<file path="src/rtl/dmem_arbiter.sv">
// dmem_arbiter: two-port arbiter/sequencer in front of the single-port 8-bit data memory.
// Port A (pipeline MEM stage) has fixed priority; port B (debug/loader) is protected from
// starvation by a wait counter. Commands are registered onto the memory bus one cycle after
// grant, and read data is routed back to the issuing port two cycles after grant.
// Optional build macro DMEM_ARB_STATS_EN enables the conflict_cnt contention statistic.

module dmem_arbiter #(
  parameter int unsigned STARVE_LIMIT = 4,
  parameter int unsigned CNT_W        = 3
) (
  input  logic        clk,
  input  logic        reset,
  // Port A: pipeline MEM stage
  input  logic        req_a,
  input  logic        we_a,
  input  logic [7:0]  addr_a,
  input  logic [7:0]  wdata_a,
  output logic        gnt_a,
  output logic        rvalid_a,
  // Port B: debug / loader
  input  logic        req_b,
  input  logic        we_b,
  input  logic [7:0]  addr_b,
  input  logic [7:0]  wdata_b,
  output logic        gnt_b,
  output logic        rvalid_b,
  // Shared read data
  output logic [7:0]  rdata,
  // Memory command bus
  output logic        mem_read,
  output logic        mem_write,
  output logic [7:0]  mem_addr,
  output logic [7:0]  mem_wdata,
  input  logic [7:0]  mem_rdata,
  // Statistics
  output logic [15:0] conflict_cnt
);

  localparam logic [CNT_W-1:0] Limit   = CNT_W'(STARVE_LIMIT);
  localparam bit               ForceEn = (STARVE_LIMIT != 0);

  logic [CNT_W-1:0] wait_cnt_q, wait_cnt_d;
  logic             mem_read_q, mem_read_d;
  logic             mem_write_q, mem_write_d;
  logic [7:0]       mem_addr_q, mem_addr_d;
  logic [7:0]       mem_wdata_q, mem_wdata_d;
  // Port that issued the command now on the bus (0 = A, 1 = B); with mem_read_q it forms
  // the read tag.
  logic             tag_port_q, tag_port_d;
  logic             rvalid_a_q, rvalid_a_d;
  logic             rvalid_b_q, rvalid_b_d;
  logic             force_b;
  logic             gnt_a_c, gnt_b_c;

  // Arbitration: A wins contention unless B has waited STARVE_LIMIT cycles.
  always_comb begin
    force_b = ForceEn && (wait_cnt_q == Limit);
    gnt_a_c = 1'b0;
    gnt_b_c = 1'b0;
    if (!reset) begin
      if (req_a && req_b) begin
        if (force_b) begin
          gnt_b_c = 1'b1;
        end else begin
          gnt_a_c = 1'b1;
        end
      end else if (req_a) begin
        gnt_a_c = 1'b1;
      end else if (req_b) begin
        gnt_b_c = 1'b1;
      end
    end
  end

  assign gnt_a = gnt_a_c;
  assign gnt_b = gnt_b_c;

  // Starvation counter: counts B's losing cycles, saturating at the limit.
  always_comb begin
    wait_cnt_d = wait_cnt_q;
    if (reset || !req_b || gnt_b_c) begin
      wait_cnt_d = '0;
    end else if (wait_cnt_q != Limit) begin
      wait_cnt_d = wait_cnt_q + 1'b1;
    end
  end

  // Issue stage and read-return tag: next-state of the memory command bus.
  always_comb begin
    mem_read_d  = 1'b0;
    mem_write_d = 1'b0;
    mem_addr_d  = mem_addr_q;
    mem_wdata_d = mem_wdata_q;
    tag_port_d  = tag_port_q;
    // Read data arrives the cycle after the read sits on the bus.
    rvalid_a_d  = mem_read_q && !tag_port_q;
    rvalid_b_d  = mem_read_q && tag_port_q;
    if (gnt_a_c) begin
      mem_read_d  = !we_a;
      mem_write_d = we_a;
      mem_addr_d  = addr_a;
      mem_wdata_d = wdata_a;
      tag_port_d  = 1'b0;
    end else if (gnt_b_c) begin
      mem_read_d  = !we_b;
      mem_write_d = we_b;
      mem_addr_d  = addr_b;
      mem_wdata_d = wdata_b;
      tag_port_d  = 1'b1;
    end
    if (reset) begin
      mem_read_d  = 1'b0;
      mem_write_d = 1'b0;
      mem_addr_d  = 8'h00;
      mem_wdata_d = 8'h00;
      tag_port_d  = 1'b0;
      rvalid_a_d  = 1'b0;
      rvalid_b_d  = 1'b0;
    end
  end

  // State registers (reset folded into the next-state logic above).
  always_ff @(posedge clk) begin
    wait_cnt_q  <= wait_cnt_d;
    mem_read_q  <= mem_read_d;
    mem_write_q <= mem_write_d;
    mem_addr_q  <= mem_addr_d;
    mem_wdata_q <= mem_wdata_d;
    tag_port_q  <= tag_port_d;
    rvalid_a_q  <= rvalid_a_d;
    rvalid_b_q  <= rvalid_b_d;
  end

  assign mem_read  = mem_read_q;
  assign mem_write = mem_write_q;
  assign mem_addr  = mem_addr_q;
  assign mem_wdata = mem_wdata_q;
  assign rdata     = mem_rdata;
  // Gating with reset kills a return that would land in the first reset cycle.
  assign rvalid_a  = rvalid_a_q && !reset;
  assign rvalid_b  = rvalid_b_q && !reset;

`ifdef DMEM_ARB_STATS_EN
  logic [15:0] conflict_q, conflict_d;

  // Contention statistic: cycles with both ports requesting, saturating.
  always_comb begin
    conflict_d = conflict_q;
    if (reset) begin
      conflict_d = 16'h0000;
    end else if (req_a && req_b && (conflict_q != 16'hFFFF)) begin
      conflict_d = conflict_q + 16'h0001;
    end
  end

  // Statistic register.
  always_ff @(posedge clk) begin
    conflict_q <= conflict_d;
  end

  assign conflict_cnt = conflict_q;
`else
  assign conflict_cnt = 16'h0000;
`endif

endmodule

</file>
<file path="config.mk">
export PLATFORM = asap7
export DESIGN_NAME = dmem_arbiter
export DESIGN_NICKNAME = d
export VERILOG_FILES = /design/src/rtl/dmem_arbiter.sv
export SDC_FILE = /design/constraint.sdc
export NUM_CORES = 1
export LEC_CHECK = 0
export ABC_AREA = 1
export BUFFER_PORTS_ARGS = -buffer_cell BUFx2_ASAP7_75t_R
export CELL_PAD_IN_SITES_DETAIL_PLACEMENT = 0
export CELL_PAD_IN_SITES_GLOBAL_PLACEMENT = 1
export CORE_MARGIN = 2
export CORE_UTILIZATION = 30
export CORNER = WC
export DETAILED_ROUTE_END_ITERATION = 8
export MAX_ROUTING_LAYER = M5
export PLACE_DENSITY = 0.86
export SLEW_MARGIN = 40
export SYNTH_ARGS = -nofsm -noshare
export SYNTH_HDL_FRONTEND = slang
export SYNTH_SLANG_ARGS = --single-unit
</file>
<file path="constraint.sdc">
# times in ps, capacitances in fF
create_clock -name clk -period 340 [get_ports clk]
set_input_delay 17 -clock clk [delete_from_list [all_inputs] [get_ports clk]]
set_output_delay 17 -clock clk [all_outputs]
set_load 0.5 [all_outputs]
</file>
Yosys cells after proc, flatten, opt, wreduce, memory -nomap -nowiden
Index checks and enable logic that the tools add are counted.
{"block": "word_totals", "regBits": 24, "latch_bits": 0, "mem_bits_rw": 0, "rom_bits": 0, "inputBits": 46, "output_inout_bits": 46, "wordCells": 42, "memories": 0}
{"block": "op_classes", "addsub": 1, "n_mul": 0, "div_mod_pow": 0, "magnitude_cmp": 0, "eq_ne": 2, "n_shift": 0, "muxes": 17, "bitwise_logic": 0, "n_reduce_logical": 14}
{"operator": "8-bit two-way mux", "n": 4}
{"operator": "1-bit two-way mux", "n": 13}
{"operator": "1-bit logical AND", "n": 5}
{"operator": "1-bit logical NOT", "n": 5}
{"operator": "3-bit by 1-bit adder with 3-bit output, second input constant", "n": 1}
{"operator": "3-bit equality test, second input constant", "n": 1}
{"operator": "3-bit inequality test, second input constant", "n": 1}
{"operator": "1-bit logical OR", "n": 2}
{"operator": "2-bit nonzero test", "n": 1}
{"operator": "2-bit OR reduction", "n": 1}

Logic depth before layout (Yosys ltp)
Gate-level depths: netlist (run 1).
{"block": "depth", "word_depth": 6, "depth_mapped": 8, "mapped_depth_nobuf": 6}

Worst setup path before layout (run 1)
No wires, ideal clock.
{"block": "synth_timing", "path_kind": "reg2reg", "start": "register wait_cnt_q[0]", "end": "register mem_addr_q[2] (netlist: mem_addr[2])", "arrival_time_ps": 272.3, "setup_slack_ps": 37.7, "path_stages_with_launch": 8, "path_buffers": 2, "synth_period_minus_slack_ps": 302.3, "path_cell_list": "DFFHQNx1 > NAND2x2 > NOR2x1 > AOI21x1 > BUFx6f > BUFx12f > OAI21x1 > OAI21x1"}
{"block": "synth_via", "elab_chain_cells": 5}
{"item": "start: declaration", "line": "42", "rtl": "logic [CNT_W-1:0] wait_cnt_q, wait_cnt_d;"}
{"item": "start signal: assignment", "line": "124", "rtl": "wait_cnt_q <= wait_cnt_d;"}
{"item": "3-bit equality test (*)", "line": "57", "rtl": "force_b = ForceEn && (wait_cnt_q == Limit);"}
{"item": "1-bit two-way mux (*)", "line": "62", "rtl": "if (force_b) begin"}
{"item": "1-bit two-way mux (*)", "line": "61", "rtl": "if (req_a && req_b) begin"}
{"item": "1-bit two-way mux (*)", "line": "60", "rtl": "if (!reset) begin"}
{"item": "net gnt_a", "line": "18", "rtl": "output logic gnt_a,"}
{"item": "8-bit two-way mux / 2-bit nonzero test (equally long branches)"}
{"item": "end signal: assignment", "line": "127", "rtl": "mem_addr_q <= mem_addr_d;"}
{"item": "end: declaration", "line": "45", "rtl": "logic [7:0] mem_addr_q, mem_addr_d;"}
The timed path passes the listed nets; every way through them passes the cells marked *.
A chain may end at the register's enable or synchronous reset.

Worst setup path in the final report (run 1)
{"block": "layout_timing", "start": "register wait_cnt_q[0]", "end": "output port gnt_b"}
{"block": "layout_via", "elab_chain_cells": 4}
{"item": "3-bit equality test", "line": "57"}
{"item": "1-bit two-way mux", "line": "62"}
{"item": "1-bit two-way mux", "line": "61"}
{"item": "1-bit two-way mux", "line": "60"}
{"item": "end: declaration", "line": "25", "rtl": "output logic gnt_b,"}
Every way passes these cells.

==> metrics.txt, run 1 <==
worst hold path class=in2reg; critical path arrival=332 ps; VDD IR max=1.31 mV; 1st-pass router iterations=2; Fmax=2.87 GHz; asr flop ratio synth=0%; clk_skew=approximately 4.7 ps; height of the die=between 10 and 15 um; CP endpoint kind=primary output; reg2reg setup slack=roughly 2.5 ps; area of the mapped netlist=20.9 sq um; nets=about 360; total core area=66.9 sq um; Final setup violation count=2; Leak=~380 nW; CP Launch Type=flip-flop; WHS=roughly 1.2 ps; Antenna Cells=0; Post-Layout Inst Area=32.1 sq um; Synth Instances=178; fin crit share=103%; WL/cell=1.49 um; first-pass GRT wire length=roughly 850 um; Area Overhead vs Synth=53.5%; CTS Root Cell=BUFx2; chip width=~12 um; post-route ant nets=0; Seq/Total Area, Yosys=about a third; DR vias/cell=around 5; min cycle time layout=349 ps; global placement routability congestion=0.532; worst reg-to-reg path cell count=7; normalized max-slew margin=64.8%; vias post-DR=1,869; clk slew on worst S/H paths=roughly 62 ps; CP Class=reg2out; dpl ws=~30 ps; Worst Path Required=about 320 ps; Synthesis Warnings=1; setup ws final=-8.61 ps; I/O Pins=about 90; die area=153 sq um; HPWL reported at the end of detailed placement=about 400 um; Least-Margin Pin Slew=113 ps; max cap viols=0; DP Area=25.2 sq um; H-Tree Depth=1; row count=30; CTS Buf Count=3; Sink Count=24; hold path cells=5; failing checks=negative setup slack; RSZ-0062 raised after global routing=true; grt ovf=0; Fin. Hold Viols=0; vias in the first global route=roughly 1,800; starting density of the core=31.3%; synthesis-stage register bit count=24; final setup TNS=-13.1 ps; Netlist cell types=22; Worst-Skew Late Latency=73 ps; Port Buffer Count=59; Pins Over Slew Limit=0; CP max FO=4; DRC=0; pin count of the biggest net entering global routing=20; Syn Area/Cell=0.118 sq um; Core Util, Final=between 40% and 50%; initial DRC count=7; drt total wl=559 um; outcome=finished, violations left; PD cells=approximately 5000 nW/um^2; Post-synth top flop=DFFHQNx1; All-Layer GR Usage=5.66%; CTS tree=built; fraction of layout cells with a size suffix above 1=51.9%; maximum buffer depth of the clock tree=2
==> flip-flops by register name, summed over array words and instances, names as in the netlist <==
name        count
mem_addr        8
mem_wdata       8
wait_cnt_q      3
mem_read        1
mem_write       1
rvalid_a_q      1
rvalid_b_q      1
tag_port_q      1
==> through the flow <==
step	total power, mW	cells
2_1_floorplan	0.105	193
5_1_grt	0.164	374
3_3_place_gp	0.114	286
6_report	0.157	374
3_5_place_dp	0.114	286
4_1_cts	0.155	364
==> synthesized netlist by cell type, types with 2 or more instances <==
master,count,share of area (%)
NOR2x1,20,8.4
BUFx2,25,8.7
BUFx12f,2,2.5
AND3x1,5,2.1
AOI21x1,4,2.2
NAND2x1,7,2.9
NAND2x2,2,1.4
INVx1,25,5.2
BUFx4f,2,1.1
BUFx6f,4,2.8
DFFHQNx1,24,33
OAI21x1,33,18
OR3x1,16,6.7
==> final cells by class <==
class | count | area [sq um]
fill | 370 | 34.8
timing repair buffer | 151 | 11.7
multi-input combinational | 92 | 9.40
sequential | 24 | 7.00
tap | 60 | 1.75
inverter | 27 | 1.22
tie | 16 | 0.700
clock buffer | 4 | 0.335
==> cells in the final DEF, fill, tap and decap left out <==
cell type / count
XOR2x2: 1
AND2x2: 1
TIELOx1: 16
OR2x2: 1
AND3x1: 5
NAND2x1: 7
OAI21x1: 33
BUFx3: 5
OA21x2: 1
INVx1: 25
NOR2x1: 20
BUFx6f: 8
NAND3x1: 1
BUFx2: 140
OR3x1: 16
AOI21x1: 4
DFFHQNx1: 24
INVx2: 1
NAND2x2: 2
INVx3: 1
BUFx4f: 2
==> kinds of logic (layout without fill, tap and decap cells) <==
group / after synthesis / after routing / synth area share [%]
buffers and inverters: 61 / 182 / 21.4
XOR/XNOR: 1 / 1 / 0.767
flip-flops: 24 / 24 / 33.4
other: 1 / 16 / 0.209
AO/OA/AOI/OAI: 38 / 38 / 21.1
AND/OR/NAND/NOR: 53 / 53 / 23.1
==> layer usage <==
metal  up-vias  track usage, %  wire length [um]
M1         787               -                 -
M2         910            8.34               199
M3         110            8.02               237
M4          62            2.13                55
M5           0            2.99                66
M6           0               -                 0
M7           -               -                 0
==> worst max-delay path: stages, from the launching register on <==
cell and delay, ps:
DFFHQNx1 117, NAND3x1 47, NAND2x1 23, NAND2x1 25, INVx1 18, BUFx3 28
==> worst paths after layout <==
kind | startpoint | end
setup / recovery | wait_cnt_q[0]$_SDFFE_PP0P_ | gnt_b
hold / removal | we_a | mem_read$_SDFF_PP0_
setup reg to reg | wait_cnt_q[0]$_SDFFE_PP0P_ | mem_addr[6]$_SDFFE_PP0P_
hold reg to reg | tag_port_q$_SDFFE_PP0P_ | tag_port_q$_SDFFE_PP0P_
==> repair_timing <==
action	in CTS	in global routing
gates resized for setup	4	5
pin swaps	4	3
hold buffers	70	0
hold endpoints to repair	21	0
setup buffers	4	10
endpoints found under the setup margin	2	15
==> power by group <==
| part | switching (mW) | internal (mW) |
|---|---|---|
| Combinational | 0.0221 | 0.0284 |
| Clock | 0.0203 | 0.0113 |
| Sequential | 0.00304 | 0.0719 |
| Total | 0.0454 | 0.112 |
No activity file was read; power rests on OpenSTA's default activity.
==> run 2, diff against run 1 <==
Settings changed: CTS_BUF_LIST set to BUFx4_ASAP7_75t_R.
Clock period 340 ps to 430 ps, I/O delays scaled along.
==> run 2 against run 1 <==
Against the previous run:
- the flow now finishes without violations
- clock power decreased by 16%
- non-clock buffer count is 32 lower
- combinational power decreased by 28%
==> metrics.txt, run 2 (synthesis gave the netlist of run 1 again) <==
CP max FO=13 (+9); Area Overhead vs Synth=39.9%; # Post-CTS Setup Buffers=0 (-4); CP delay by family, top=flip-flops; Fmax=2.54 GHz; initial DRC count=4 (-3); row count=30 (unchanged); slowest stage delay, CP=110 ps (-6 ps); normalized max-slew margin=64.7% (about the same); commonest non-fill, non-tap cell in the layout=BUFx2; final setup TNS=0 ps (+13.1 ps); pin count of the biggest net entering global routing=24 (+20%); total power=0.122 mW (-22%); VDD IR max=1.18 mV (-10%); commonest non-fill, non-tap cells in the layout=BUFx2, OAI21x1, INVx1, DFFHQNx1, NOR2x1; Worst Path Required=409 ps (+85 ps); max cap viols=0 (unchanged); Sink Count=24 (unchanged); WL/cell=1.53 um (+2.3%); grt ovf=0 (unchanged); min cycle time layout=394 ps; CTS Buf Count=3 (unchanged); vias in the first global route=1,840 (+0.82%); Worst-Skew Late Latency=78 ps (+4 ps); height of the die=12.4 um (unchanged); total core area=66.9 sq um (unchanged); CTS tree=built; DR vias/cell=5.01 (+0.17%); CP endpoint kind=primary output; clk slew on worst S/H paths=41 ps (-22 ps); DRC=0 (unchanged); setup ws final=35.7 ps (+44.3 ps); All-Layer GR Usage=5.53% (-0.13 points); fin crit share=91.7%; Leak=333 nW (-12%); HPWL reported at the end of detailed placement=410 um (about the same); fraction of layout cells with a size suffix above 1=46.5% (-5.5 points); I/O Pins=92 (unchanged); Final setup violation count=0 (-2); first-pass GRT wire length=834 um (-1.4%); dpl ws=90.9 ps (+61.7 ps); CP Buf/Inv Count=2 (unchanged); Port Buffer Count=59 (unchanged); critical path arrival=373 ps (+41 ps); nets=329 (-8.9%); CTS Root Cell=BUFx4; die area=153 sq um (unchanged); H-Tree Depth=1 (unchanged); chip width=12.4 um (unchanged); FILL cells=351 (-5.1%); critical path, cell by cell=NAND2x2, NOR2x1, AOI21x1, BUFx3, BUFx2; FF/Latch Area=7.00 sq um (unchanged); outcome=completed; Crit-path slowest cell=DFFHQNx1; DR WL M3=190 um (-20%); Least-Margin Pin Slew=113 ps (+0.184 ps); vias post-DR=1,712 (-8.4%); M4 wire length=60 um (+9.1%); CP Class=reg2out; area taken by multi-input logic gates=9.40 sq um (unchanged); Antenna Cells=0 (unchanged); maximum buffer depth of the clock tree=2 (unchanged); worst hold path class=in2reg; CP Launch Type=flip-flop; starting density of the core=31.3% (unchanged); Pins Over Slew Limit=0 (unchanged); PD cells=4180 nW/um^2 (-15%); RSZ-0062 raised after global routing=false; 1st-pass router iterations=2 (unchanged); clk_skew=4.91 ps (+0.233 ps); drt total wl=523 um (-6.4%); M2 Routed Length=196 um (-1.5%); post-route ant nets=0 (unchanged); Fin. Hold Viols=0 (unchanged); global placement routability congestion=0.547 (+2.9%)
[run 2: cell count changes in the layout (fill, tap and decap cells not counted)]
cell / change
INVx2: +1
BUFx6f: -6
BUFx4f: -2
BUFx2: -24
BUFx4: +3
BUFx3: -4
[run 2: power breakdown]
group	switching [mW]	internal, mW
clock	0.0161	0.0104
sequential	0.00234	0.0569
combinational	0.0165	0.0198
[run 2: layout make-up]
cell class,count,area share (%)
inverters,27,4.18
well taps,60,5.98
clock inverters,1,0.199
tie cells,16,2.39
clock buffers,3,1.05
flip-flops and latches,24,23.9
repair buffers,119,30.2
multi-input cells,92,32.1
[run 2: per-stage QoR]
step	std cells	hold slack (ps)	area [sq um]	utilization, %
3_5_place_dp	283	43.0	24.9	37.2
2_1_floorplan	193	33.0	21.6	-
3_3_place_gp	283	43.0	24.9	37.2
5_1_grt	342	0.982	29.3	43.7
6_report	342	1.09	29.3	43.7
4_1_cts	342	0.0151	29.3	43.7
[run 2: what timing repair did]
| item | 4_1_cts | 5_1_grt |
|---|---|---|
| endpoints found under the setup margin | 0 | 1 |
| endpoints found under the hold margin | 21 | 0 |
| gates resized for setup | 0 | 1 |
| hold buffers | 55 | 0 |
[run 2: tightest hold or removal path, cell delays in order]
cell and delay [ps]:
BUFx2 24, OAI21x1 18, OAI21x1 14, BUFx2 27
[run 2: layer usage]
metal	up-vias	share of wire [%]	GRT usage [%]
M3	112	36	6.98
M6	0	0	-
M2	818	37	8.62
M4	59	11	2.10
M5	0	14	3.50
M1	723	-	-
M7	-	0	-
[run 2: final timing paths]
path / from / end / slack, ps / cells past startpoint
max reg2reg: wait_cnt_q[2]$_SDFFE_PP0P_ / mem_wdata[7]$_SDFFE_PP0P_ / 63 / 7
min: wdata_b[1] / mem_wdata[1]$_SDFFE_PP0P_ / 1 / 4
min reg2reg: tag_port_q$_SDFFE_PP0P_ / tag_port_q$_SDFFE_PP0P_ / 86 / 1
max: wait_cnt_q[0]$_SDFFE_PP0P_ / gnt_a / 36 / 5
==> run 3, diff against run 2 <==
Settings changed: CORE_UTILIZATION 30 to 25, PLACE_DENSITY 0.86 to 0.76.
==> run 3 against run 2 <==
Against the previous run:
- sequential cell count is the same
- total power grew 0.81%
- clock skew shrank 0.43 ps
- first-iteration DRC count grew to 7.0 times the previous value
- sequential share of layout area shrank 0.66 points
- critical endpoint unchanged
- largest cell class is now non-clock buffers
==> metrics.txt, run 3 (synthesis gave the netlist of run 1 again) <==
outcome=completed; VDD IR max=1.07 mV (-8.8%); chip width=13.1 um (+6.5%); final setup TNS=0 ps (unchanged); vias in the first global route=1,877 (+2.0%); CP max FO=8 (-5); internal power=0.0879 mW (+0.86%); clk_skew=4.48 ps (-0.426 ps); Gate power share=30.4% (+0.5 points); Port Buffer Count=59 (unchanged); first-pass GRT wire length=851 um (+2.0%); global placement routability congestion=0.539 (-1.6%); Net Sw Power=0.0352 mW (+0.67%); H-Tree Depth=1 (unchanged); CTS tree=built; Pins Over Slew Limit=0 (unchanged); I/O Pins=92 (unchanged); critical path arrival=363 ps (-10 ps); Worst-Skew Late Latency=77 ps (about the same); HPWL reported at the end of detailed placement=420 um (+2.3%); drt total wl=521 um (-0.38%); Least-Margin Pin Slew=115 ps (+1.92 ps); total core area=80.8 sq um (+21%); Area Overhead vs Synth=43.9%; normalized max-slew margin=64.1% (-0.60 points); M2 Routed Length=198 um (+1.0%); fin crit share=89.4% (-2.3 points); CTS Buf Count=3 (unchanged); DR vias/cell=4.83 (-3.5%); height of the die=13.1 um (+6.5%); worst hold path class=in2reg; post-route ant nets=0 (unchanged); grt ovf=0 (unchanged); pin count of the biggest net entering global routing=21 (-13%); starting density of the core=25.9% (-5.4 points); sequential fraction of design power=48.1% (-0.4 points); Antenna Cells=0 (unchanged); CP Class=reg2out; min cycle time layout=384 ps (-9.92 ps); WL/cell=1.46 um (-4.8%); DR WL M3=215 um (+13%); vias post-DR=1,729 (+0.99%); Sink Count=24 (unchanged); Fmax=2.60 GHz (+2.6%); max cap viols=0 (unchanged); commonest non-fill, non-tap cells in the layout=BUFx2, OAI21x1, INVx1, DFFHQNx1, NOR2x1; All-Layer GR Usage=4.90% (-0.63 points); initial DRC count=28 (+24); RSZ-0062 raised after global routing=false; clock network power share=21.6% (about the same); WHS=2.49 ps (+1.40 ps); fraction of layout cells with a size suffix above 1=48.3% (+1.8 points); top sig layer=M5; clk slew on worst S/H paths=41 ps (about the same); Fin. Hold Viols=0 (unchanged); CP Launch Type=flip-flop; M4 wire length=50 um (-17%); CTS Root Cell=BUFx4; 1st-pass router iterations=2 (unchanged); CP endpoint kind=primary output; die area=173 sq um (+13%); maximum buffer depth of the clock tree=2 (unchanged); DRC=0 (unchanged); nets=339 (+3.0%); PD cells=4100 nW/um^2 (-2.0%); row count=33 (+10%); switching share of total power=28.5% (-0.041 points); Final setup violation count=0 (unchanged); Leak=341 nW (+2.2%); commonest non-fill, non-tap cell in the layout=BUFx2; Worst Path Required=409 ps (about the same)
run 3: final timing paths:
path / start / endpoint / slack [ps] / cells after the start
setup / recovery: wait_cnt_q[0]$_SDFFE_PP0P_ / gnt_a / 46 / 5
hold / removal: addr_b[6] / mem_addr[6]$_SDFFE_PP0P_ / 2 / 4
setup reg to reg: wait_cnt_q[0]$_SDFFE_PP0P_ / mem_addr[2]$_SDFFE_PP0P_ / 80 / 7
hold reg to reg: tag_port_q$_SDFFE_PP0P_ / tag_port_q$_SDFFE_PP0P_ / 84 / 1
run 3: layout make-up:
| cell class | instances | area (sq um) |
|---|---|---|
| clock inverter | 1 | 0.0583 |
| timing repair buffer | 129 | 9.49 |
| fill | 445 | 50.7 |
| tap | 66 | 1.92 |
| sequential | 24 | 7.00 |
| clock buffer | 3 | 0.306 |
| inverter | 27 | 1.22 |
| multi-input combinational | 92 | 9.40 |
| tie | 16 | 0.700 |
run 3: worst max-delay path: stages, from the launching register on:
cell and delay [ps]:
DFFHQNx1 110, NAND2x2 34, NOR2x1 21, AOI21x1 23, BUFx2 55, BUFx2 41
run 3: timing repair:
item	CTS	global route
setup buffers	0	0
hold endpoints to repair	21	0
gates resized for setup	0	0
hold buffers	64	0
run 3: routing by layer:
layer  up-vias  GRT usage, %
M1         743             -
M2         825          7.56
M3         102          6.55
M4          59          1.87
M5           0          2.69
M6           0             -
M7           -             -
run 3: power by group through the flow:
stage,clock [mW],combinational (mW),sequential [mW]
global placement,0,0.0285,0.0613
detailed placement,0,0.0286,0.0614
CTS,0.0278,0.0380,0.0593
floorplan,0,0.0217,0.0611
global route,0.0291,0.0403,0.0596
finish,0.0266,0.0375,0.0593
run 3: per-stage QoR:
stage	instance area [sq um]	utilization (%)	setup slack, ps	instances	total power, mW
CTS	30.1	37.2	40.8	358	0.125
floorplan	21.6	-	128	193	0.0828
global placement	25.1	31.0	110	290	0.0899
global route	30.1	37.2	26.3	358	0.129
finish	30.1	37.2	45.6	358	0.123
detailed placement	25.1	31.0	107	290	0.0901
